$ cat src/rtl/seq_detect_param_if.sv
// Bundle of the serial stream, configuration and result signals of seq_detect_param.
// The master drives the stream and configuration; the slave (the detector) returns found/match_count.
interface seq_detect_param_if #(
    parameter int PAT_W = 4,
    parameter int CNT_W = 8
);
    logic             ser_in;
    logic             in_valid;
    logic [PAT_W-1:0] pattern;
    logic [PAT_W-1:0] mask;
    logic             p_load;
    logic             overlap;
    logic             o_load;
    logic             count_clr;
    logic             found;
    logic [CNT_W-1:0] match_count;

    modport master (
        output ser_in, in_valid, pattern, mask, p_load, overlap, o_load, count_clr,
        input  found, match_count
    );

    modport slave (
        input  ser_in, in_valid, pattern, mask, p_load, overlap, o_load, count_clr,
        output found, match_count
    );
endinterface

$ cat src/rtl/seq_detect_param.sv
// PAT_W-bit serial pattern detector with overlap mode and a saturating match counter.
// Define SEQ_DETECT_MASK_EN to make the per-bit don't-care mask loadable; otherwise every bit is compared.
module seq_detect_param #(
    parameter int PAT_W = 4,
    parameter int CNT_W = 8
) (
    input logic               clock,
    input logic               rst,
    seq_detect_param_if.slave bus
);
    localparam int FILL_W = $clog2(PAT_W + 1);
    localparam logic [FILL_W-1:0] FILL_FULL = FILL_W'(PAT_W);

    logic [PAT_W-1:0]  window;
    logic [PAT_W-1:0]  pat_q;
    logic [PAT_W-1:0]  mask_q;
    logic [FILL_W-1:0] fill;
    logic              ovl_q;

    logic              accept_p0;
    logic              hit_p0;
    logic [PAT_W-1:0]  window_p0;
    logic [FILL_W-1:0] fill_p0;

    logic              found_p1;
    logic [CNT_W-1:0]  count_p1;

    function automatic logic [CNT_W-1:0] sat_inc(input logic [CNT_W-1:0] v);
        return (&v) ? v : v + CNT_W'(1);
    endfunction

    // Stage p0: candidate history after accepting this edge's bit, and the hit decision.
    always_comb begin
        accept_p0 = bus.in_valid && !bus.p_load;
        window_p0 = {window[PAT_W-2:0], bus.ser_in};
        fill_p0   = (fill == FILL_FULL) ? fill : fill + FILL_W'(1);
        hit_p0    = accept_p0 && (fill_p0 == FILL_FULL)
                    && (((window_p0 ^ pat_q) & mask_q) == '0);
    end

`ifdef SEQ_DETECT_MASK_EN
    always_ff @(posedge clock or posedge rst) begin
        if (rst) begin
            mask_q <= '1;
        end else if (bus.p_load) begin
            mask_q <= bus.mask;
        end
    end
`else
    logic unused_mask;
    assign mask_q      = '1;
    assign unused_mask = ^bus.mask;
`endif

    // Non-overlap restarts the history on a hit; ovl_q here is still the pre-o_load mode.
    always_ff @(posedge clock or posedge rst) begin
        if (rst) begin
            pat_q  <= '0;
            ovl_q  <= 1'b0;
            window <= '0;
            fill   <= '0;
        end else begin
            if (bus.p_load) begin
                pat_q  <= bus.pattern;
                window <= '0;
                fill   <= '0;
            end else if (accept_p0) begin
                window <= window_p0;
                fill   <= (hit_p0 && !ovl_q) ? '0 : fill_p0;
            end
            if (bus.o_load) begin
                ovl_q <= bus.overlap;
            end
        end
    end

    // Stage p1: registered match pulse and counter, both updated on the hit edge.
    always_ff @(posedge clock or posedge rst) begin
        if (rst) begin
            found_p1 <= 1'b0;
            count_p1 <= '0;
        end else begin
            found_p1 <= hit_p0;
            if (bus.count_clr) begin
                count_p1 <= hit_p0 ? CNT_W'(1) : '0;
            end else if (hit_p0) begin
                count_p1 <= sat_inc(count_p1);
            end
        end
    end

    assign bus.found       = found_p1;
    assign bus.match_count = count_p1;
endmodule
$ cat src/flat_wrapper.sv
// flat-port wrapper written by rule: the top's interface ports become plain ports
module seq_detect_param_flat 
#(
    parameter int PAT_W = 4,
    parameter int CNT_W = 8
)
  (clock, rst, bus_ser_in, bus_in_valid, bus_pattern, bus_mask, bus_p_load, bus_overlap, bus_o_load, bus_count_clr, bus_found, bus_match_count);
  seq_detect_param_if #(.PAT_W(PAT_W), .CNT_W(CNT_W)) bus_i ();
  input logic clock;
  input logic rst;
  input wire logic [$bits(bus_i.ser_in)-1:0] bus_ser_in;
  input wire logic [$bits(bus_i.in_valid)-1:0] bus_in_valid;
  input wire logic [$bits(bus_i.pattern)-1:0] bus_pattern;
  input wire logic [$bits(bus_i.mask)-1:0] bus_mask;
  input wire logic [$bits(bus_i.p_load)-1:0] bus_p_load;
  input wire logic [$bits(bus_i.overlap)-1:0] bus_overlap;
  input wire logic [$bits(bus_i.o_load)-1:0] bus_o_load;
  input wire logic [$bits(bus_i.count_clr)-1:0] bus_count_clr;
  output wire logic [$bits(bus_i.found)-1:0] bus_found;
  output wire logic [$bits(bus_i.match_count)-1:0] bus_match_count;
  assign bus_i.ser_in = bus_ser_in;
  assign bus_i.in_valid = bus_in_valid;
  assign bus_i.pattern = bus_pattern;
  assign bus_i.mask = bus_mask;
  assign bus_i.p_load = bus_p_load;
  assign bus_i.overlap = bus_overlap;
  assign bus_i.o_load = bus_o_load;
  assign bus_i.count_clr = bus_count_clr;
  assign bus_found = bus_i.found;
  assign bus_match_count = bus_i.match_count;
  seq_detect_param #(.PAT_W(PAT_W), .CNT_W(CNT_W)) u_core (.clock(clock), .rst(rst), .bus(bus_i));
endmodule
$ cat config.mk
export PLATFORM = asap7
export DESIGN_NAME = seq_detect_param_flat
export DESIGN_NICKNAME = d
export VERILOG_FILES = /design/src/rtl/seq_detect_param_if.sv /design/src/rtl/seq_detect_param.sv /design/src/flat_wrapper.sv
export SDC_FILE = /design/constraint.sdc
export NUM_CORES = 1
export LEC_CHECK = 0
export BUFFER_PORTS_ARGS = -buffer_cell BUFx2_ASAP7_75t_R
export CORE_MARGIN = 2.5
export CORE_UTILIZATION = 40
export CORNER = WC
export CTS_CLUSTER_DIAMETER = 20
export DETAILED_ROUTE_END_ITERATION = 10
export PLACE_DENSITY_LB_ADDON = 0.12
export SETUP_SLACK_MARGIN = 5.0
export SLEW_MARGIN = 20
export SYNTH_ARGS = -nofsm -noshare
export SYNTH_HDL_FRONTEND = slang
export SYNTH_SLANG_ARGS = --single-unit
$ cat constraint.sdc
# times in ps, capacitances in fF
create_clock -name clock -period 530 [get_ports clock]
set_input_delay 79.5 -clock clock [delete_from_list [all_inputs] [get_ports clock]]
set_output_delay 79.5 -clock clock [all_outputs]
set_load 5 [all_outputs]
# After elaboration in Yosys (flattened, before gate mapping)
# Cells that the tools add are included.
[word_totals]
regBits = 20
inputBits = 16
out_inout_bits = 9
word_cells = 33
[classes]
add_sub_neg = 2
eq_ne = 3
mux = 10
bitwise_logic = 1
reduce_logical = 11
[ops]
columns = ["op", "count"]
rows = [
  ["two-way mux 8 bit", 3],
  ["two-way mux 3 bit", 6],
  ["adder 8 x 1 -> 8 bit, second input constant", 1],
  ["AND reduction 8 bit", 1],
  ["equality test 3 bit, second input constant", 2],
  ["logical AND 1 bit", 4],
  ["zero test 4 bit", 1],
  ["nonzero test 2 bit", 2],
  ["bitwise XOR 4 bit", 1],
  ["adder 3 x 1 -> 3 bit, second input constant", 1],
  ["zero test 1 bit", 2],
  ["inequality test 2 bit, second input constant", 1],
  ["AND reduction 2 bit", 1],
  ["two-way mux 1 bit", 1],
]

# Depth between registers and ports, before layout
# Gate-level depths: netlist (run 1).
[depth]
depth_word = 9
mapped_depth = 6
ltp_nobuf = 5

# Least setup slack after synthesis (run 1)
# Ideal clock, no wire load.
[synth_path]
path_type = "register -> register"
from = "register u_core.count_p1[0] (netlist: u_core.bus.match_count[0])"
to = "register u_core.count_p1[2] (netlist: u_core.bus.match_count[2])"
setup_ps = 35.0
arrival_ps = 386.7
required_time_ps = 495.0
path_slack_ps = 108.3
path_stages_with_launch = 7
n_path_buf = 1
period_less_slack_ps = 421.7
path_cell_list = "DFFASRHQNx1 > BUFx6f > OR4x1 > OR5x1 > NAND2x2 > OR5x1 > AND3x2"
[synth_between]
elab_chain_cells = 4
elab_cells_between_ends = 7
classes_between = "add/sub (1); eq/ne (1); mux (3); reduce/logical (2)"
[synth_lines]
columns = ["element", "line_no", "text"]
rows = [
  ["start: declaration", "seq_detect_param.sv:26", "logic [CNT_W-1:0] count_p1;"],
  ["start signal: assignment", "seq_detect_param.sv:85", "count_p1 <= hit_p0 ? CNT_W'(1) : '0;"],
  ["start signal: assignment", "seq_detect_param.sv:87", "count_p1 <= sat_inc(count_p1);"],
  ["adder 8 x 1 -> 8 bit", "seq_detect_param.sv:29", "return (&v) ? v : v + CNT_W'(1);"],
  ["two-way mux 8 bit", "seq_detect_param.sv:29", ""],
  ["two-way mux 8 bit", "seq_detect_param.sv:86", "end else if (hit_p0) begin"],
  ["two-way mux 8 bit", "seq_detect_param.sv:84", "if (bus.count_clr) begin"],
]
# Parallel ways exist; a longest one is shown, timed or not. The select of a mux whose other input is x is not followed.
# A chain may end at the register's enable or synchronous reset.

# Worst setup path in the final report (run 1)
[layout_path]
from = "register u_core.count_p1[1] (netlist: u_core.bus.match_count[1])"
to = "register u_core.count_p1[5] (netlist: u_core.bus.match_count[5])"
# Same word-level chain as after synthesis.

==> results_dict.tcl, run 1 <==
set metrics [dict create \
    status "complete, no violations" \
    vias 1180 \
    insertion_delay_ps 69 \
    power.density_mw_per_mm2 2470 \
    diodes 0 \
    timing.hold.ws_ps 15.9 \
    die_y_um 11.6 \
    slowest_delay_ps 129 \
    syn_avg_cell_area_um2 0.146 \
    die_area_um2 134 \
    io_pins 25 \
    ctsHtreeMaxLevel 1 \
    cts.path.max_buffers 2 \
    yosysTopAreaCell "DFFASRHQNx1" \
    syn2layout_area_growth_pct 20.7 \
    crit_end "u_core.bus.match_count[5]" \
    hold_class "primary input to asynchronous set/reset pin" \
    fp-row-count 23 \
    synth_async_sr_flop_share_pct 100 \
    layout.area.seq_um2 7.58 \
    path_max_fanout 6 \
    multiInputGateArea_um2 8.15 \
    postCtsSetupRepairBufs 0 \
    synthFlopType "DFFASRHQNx1" \
    setup_viol 0 \
    crit_slowest_cell "DFFASRHQNx1" \
    wl_per_cell_um 1.60 \
    fp.dieW_um 11.6 \
    drcViolationCount 0 \
    fmax_ghz 2.30 \
    nNetsFinal 174 \
    fp.coreArea_um2 40.2 \
    period_needed_ps 435 \
    end_kind "flip-flop" \
    cap_violations 0 \
    cts_tree "built" \
    path_clk_slew_ps 53 \
    grt_overflow 0 \
    dp_hpwl_um 263 \
    synth_top_area_share_pct 44.0 \
    rr_worst_depth 5 \
    critPathKind "flip-flop to flip-flop" \
    r2r-start "u_core.bus.match_count[1]" \
    finalPower_w 0.0000514 \
    crit_cells 5 \
    tightest_slew_ps 138 \
    worstPathCellList "OR4x1, OR5x1, NAND2x2, OR4x2, AND3x2" \
    ys_seq_area_share_pct 44.0 \
    place_congestion 0.490 \
    holdBufCountCts 0 \
    grt_max_degree 13 \
    grt_usage_pct 3.02 \
    fin_skew_ps 6.87 \
    drtIter0Drc 29 \
    syn_inst 118 \
    cts.sinks 20 \
    cts_root_buffer "BUFx2" \
    crit_family "simple AND/OR/NAND/NOR gates" \
    irDropWorstVdd_uv 814 \
    fillers 223 \
    cp.required_ps 574 \
    placedCellCount 199 \
    yosys.cell_types.count 27 \
    crit_arrival_ps 479 \
    rsz0062_at_grt "false" \
    critPathBufInv 0 \
    tns_ps 0 \
    reg2reg_to "u_core.bus.match_count[5]" \
    synth.cell_area_um2 17.2 \
    start_kind "flip-flop" \
    portBuffers 20 \
    synth_area_leaders "DFFASRHQNx1 44%, AO31x2 5.4%, OA21x2 5.3%" \
    layout.cells.non_filler 202 \
    initial_core_util_pct 42.8 \
    leakage_nw 191 \
    startpoint "u_core.bus.match_count[1]" \
    firstDrtPassIters 2 \
    drive_above_1_share_pct 38.5 \
    yosys_warnings 1 \
    cts_made_buffers 3 \
    drv_slew 0 \
    max-slew-margin-rel_pct 56.9 \
    ant_nets 0 \
    grt_pass1_vias 1111 \
    ctsResizeCount 0 \
    hold_viol 0 \
    routed_wl_um 323 \
    grt_pass1_wl_um 536 \
    ys_seq_elements 20 \
    period_share_pct 82.1 \
    r2r_setup_slack_ps 95 \
    viasPerCell 5.84 \
]
## power breakdown
group | total (W) | leakage (nW) | internal (W) | switching, W
combinational | 0.0000108 | 147 | 0.00000509 | 0.00000552
sequential | 0.0000255 | 41.4 | 0.0000241 | 0.00000136
clock | 0.0000151 | 2.83 | 0.00000460 | 0.0000105
## cell usage in the layout, fill, tap and decap left out
cell type     n
OR2x4         1
TIEHIx1      20
OA21x2        9
OR4x2         4
NAND2x1       8
BUFx4f        2
AND3x2        4
INVx1        20
AND3x1        3
AOI221x1      2
AO31x2        4
DFFASRHQNx1  20
BUFx2        24
AND2x2        3
NOR2x1        6
NOR3x1        1
NAND2x2       1
XNOR2x2       2
AOI211x1      1
XOR2x2        2
OAI21x1       2
OR4x1         3
OA211x2       4
OR3x1         4
AO21x1        1
AOI21x1       2
OR5x1         3
## flip-flops by register name, indices dropped and copies added, names as in the netlist
name / flops
u_core.bus.match_count: 8
u_core.pat_q: 4
u_core.ovl_q: 1
u_core.fill: 3
u_core.bus.found: 1
u_core.window: 3
## how the worst min path moves through the flow
stage / startpoint / to / slack (ps) / cells past startpoint
6_report: rst / u_core.bus.match_count[1] / 16 / 2
5_1_grt: rst / u_core.bus.match_count[3] / 13 / 2
4_1_cts: rst / u_core.bus.match_count[3] / 16 / 2
3_5_place_dp: u_core.ovl_q / u_core.fill[2] / 87 / 1
3_3_place_gp: u_core.ovl_q / u_core.fill[2] / 85 / 1
2_1_floorplan: bus_p_load / u_core.fill[1] / 70 / 1
## synthesized netlist by cell type, types with 2 or more instances
| cell | n |
|---|---|
| NOR2x1 | 6 |
| OA21x2 | 9 |
| OAI21x1 | 2 |
| OR3x1 | 4 |
| AO31x2 | 4 |
| BUFx2 | 6 |
| AOI221x1 | 2 |
| XOR2x2 | 2 |
| NAND2x1 | 8 |
| INVx1 | 20 |
| AND3x1 | 3 |
| OR5x1 | 3 |
| OA211x2 | 4 |
| AND3x2 | 4 |
| AOI21x1 | 2 |
| DFFASRHQNx1 | 20 |
| XNOR2x2 | 2 |
| OR4x2 | 4 |
| AND2x2 | 3 |
| OR4x1 | 3 |
## layout make-up
cell class              instances  share of cell area [%]
repair buffers                 23                    8.48
flip-flops and latches         20                    36.4
multi-input cells              70                    39.2
inverters                      20                    4.20
clock buffers                   3                    1.05
tie cells                      20                    4.20
well taps                      46                    6.45
## per-stage QoR
stage	area, um^2	utilization, %	worst slack, ps
final	20.8	51.7	95.0
after global routing	20.8	51.7	82.9
after CTS	20.8	51.7	93.6
after detailed placement	20.6	51.2	94.6
after global placement	20.4	50.6	100
after floorplan	18.1	-	108
## cell families (layout without fill, tap and decap cells)
logic type	count (synthesis)	in the layout	synth area share [%]
other	1	20	0.254
xor gates and xnor gates	4	4	3.72
DFF	20	20	44.0
buffers and inverters	27	46	8.46
and+or+nand+nor	41	41	23.5
AOI/OAI and AO/OA	25	25	20.1
## metal layers
layer,vias up,GRT usage [%],part of all wire (%),routed length (um)
M7,-,0,0,0
M6,0,0,0,0
M5,0,1.48,6.5,21
M4,15,1.48,7.7,25
M3,51,5.59,46,150
M2,659,6.28,39,125
M1,455,-,-,-
No activity file was read; power rests on OpenSTA's default activity.
==> run 2, diff against run 1 <==
ABC_AREA = 1   (was not set)
clock period = 400 ps   (was 530 ps; I/O delays follow)
==> run 2 against run 1 <==
Net effect: the flow now finishes with violations (negative setup slack); hold slack got worse by 8.2 ps; count of clock-buffer cells in the layout stayed put; first-iteration DRC count fell by 48%; cell count up 24%; cell area grew 20%; die area increased by 7.9%; sequential cell count stayed put; global-route usage rose by 0.19 points; area after synthesis rose by 14%; sequential power grew 27%; critical path type unchanged; largest power group unchanged; clock power is 50% higher.
==> results_dict.tcl, run 2 <==
set metrics [dict create \
    start_kind "flip-flop" \
    grt_use_m2_pct 7.07 \
    setup_ws_ps -8.36 \
    dr_wl_m3_um 182 \
    place_congestion 0.501 \
    yosys.cell_types.count 26 \
    io_pins 25 \
    wl_m4_um 25 \
    drv_slew 0 \
    viasPerCell 5.47 \
    synth_top_area_share_pct 38.6 \
    cts.path.max_buffers 2 \
    fin_skew_ps 7.34 \
    setup_viol 5 \
    synth_area_leaders "DFFASRHQNx1 39%, NOR2x1 7.6%, NAND2x1 6.7%" \
    use_m4_pct 1.14 \
    hold_viol 0 \
    max-slew-margin-rel_pct 67.9 \
    grt_pass1_vias 1315 \
    timing.hold.ws_ps 7.73 \
    yosysMostFrequentCell "DFFASRHQNx1" \
    synth.cell_area_um2 19.7 \
    final_common_cell "BUFx2" \
    syn_avg_cell_area_um2 0.140 \
    cts_root_buffer "BUFx2" \
    power.density_mw_per_mm2 2920 \
    grt_pass1_wl_um 623 \
    grt_overflow 0 \
    stdcell_area_um2 25.0 \
    finalPower_w 0.0000729 \
    placed_area_um2 24.2 \
    irDropWorstVdd_uv 807 \
    use_m3_pct 6.27 \
    syn_inst 140 \
    leakage_nw 258 \
    syn2layout_area_growth_pct 27.0 \
    path_clk_slew_ps 61 \
    yosys_warnings 1 \
    tightest_slew_ps 103 \
    status "finished with violations" \
    cp.required_ps 446 \
    wl_per_cell_um 1.47 \
    grt_usage_pct 3.21 \
    mostFrequentLayoutCells "43 x BUFx2, 20 x DFFASRHQNx1, 20 x TIEHIx1" \
    tns_ps -40.2 \
    worstPathCellList "INVx3, AOI21x1, NOR2x1, NAND3x1, NOR2x2, AOI21x1, NAND2x1, NAND2x2" \
    pre_cts_ws_ps -3.07 \
    firstDrtPassIters 3 \
    yosysTopAreaCell "DFFASRHQNx1" \
    insertion_delay_ps 72 \
    violations "negative setup slack" \
    fp-row-count 25 \
    synthFlopType "DFFASRHQNx1" \
    largest_reg_flops 8 \
    hold_class "primary input to flip-flop" \
    routed_wl_um 369 \
    synthTopCellsByCount "20 x DFFASRHQNx1, 17 x NOR2x1, 15 x NAND2x1" \
    cts_made_buffers 3 \
    dp_hpwl_um 304 \
    crit_top_cell "AOI21x1" \
    diodes 0 \
    ys_seq_area_share_pct 38.6 \
    die_area_um2 144 \
    crit_arrival_ps 455 \
    cap_violations 0 \
    die_y_um 12.0 \
    end_kind "flip-flop" \
    drtIter0Drc 15 \
    initial_core_util_pct 41.8 \
    top_usage_layer "M2" \
    nNetsFinal 218 \
    wl_m2_um 146 \
    portBuffers 20 \
    ys_seq_elements 20 \
    slowest_delay_ps 128 \
    synth_async_sr_flop_share_pct 100 \
    crit_family "simple AND/OR/NAND/NOR gates" \
    fmax_ghz 2.45 \
    drcViolationCount 0 \
    ant_nets 0 \
    cts.sinks 20 \
    drive_above_1_share_pct 35.8 \
    ctsHtreeMaxLevel 1 \
    crit_slowest_cell "DFFASRHQNx1" \
    cts_tree "built" \
    vias 1373 \
    fp.coreArea_um2 47.0 \
    fp.dieW_um 12.0 \
    period_share_pct 102 \
    rsz0062_at_grt "true" \
    critPathBufInv 1 \
    critPathKind "flip-flop to flip-flop" \
    grt_max_degree 14 \
    ctsResizeCount 0 \
    path_max_fanout 5 \
    period_needed_ps 408 \
]
-- run 2: layout make-up --
cell class	instances	area, um^2
multi-input combinational	97	10.7
fill	260	22.1
sequential	20	7.58
inverter	19	0.948
timing repair buffer	41	3.06
clock inverter	1	0.0729
tie	20	0.875
tap	50	1.46
clock buffer	3	0.219
-- run 2: path summary, 6_finish.rpt --
kind,start,end,slack [ps],cells past startpoint
setup / recovery,u_core.fill[1],u_core.bus.match_count[1],-8,8
hold / removal,bus_overlap,u_core.ovl_q,8,2
setup reg to reg,u_core.fill[1],u_core.bus.match_count[1],-8,8
hold reg to reg,u_core.window[2],u_core.window[2],93,1
max in group asynchronous,rst,u_core.bus.match_count[7],254,4
min in group asynchronous,rst,u_core.window[2],21,3
-- run 2: cells by family after synthesis --
| logic type | after synthesis | synth area share, % |
|---|---|---|
| simple gates | 65 | 36.4 |
| compound gates | 27 | 14.2 |
| buf+inv | 22 | 6.53 |
| flops | 20 | 38.6 |
| xor+xnor | 5 | 4.08 |
| other cells | 1 | 0.223 |
-- run 2: per-layer routing --
metal  share of wire (%)  up-vias
M2                    40      759
M6                     0        0
M3                    49       53
M4                   6.8       15
M5                   3.8        0
M1                     -      546
M7                     0        -
-- run 2: worst register-to-register path, stage by stage, from the launching register on --
cell and delay [ps]:
DFFASRHQNx1 128, INVx3 31, AOI21x1 33, NOR2x1 27, NAND3x1 31, NOR2x2 25, AOI21x1 51, NAND2x1 36
NAND2x2 20
-- run 2: metrics by stage --
step           std cells  util [%]
4_1_cts              247      52.5
2_1_floorplan        159         -
3_5_place_dp         240      51.4
3_3_place_gp         240      51.4
5_1_grt              251      53.1
6_report             251      53.1
-- run 2: where the power goes --
| group | internal [W] | total (W) | switching (W) |
|---|---|---|---|
| sequential | 0.0000306 | 0.0000324 | 0.00000171 |
| combinational | 0.00000750 | 0.0000177 | 0.0000100 |
| clock | 0.00000696 | 0.0000227 | 0.0000158 |
-- run 2: timing repair --
action,in CTS,in global routing
endpoints found under the hold margin,7,3
pin swaps,11,6
setup endpoints to repair,5,8
setup buffers,2,1
hold buffers,1,3
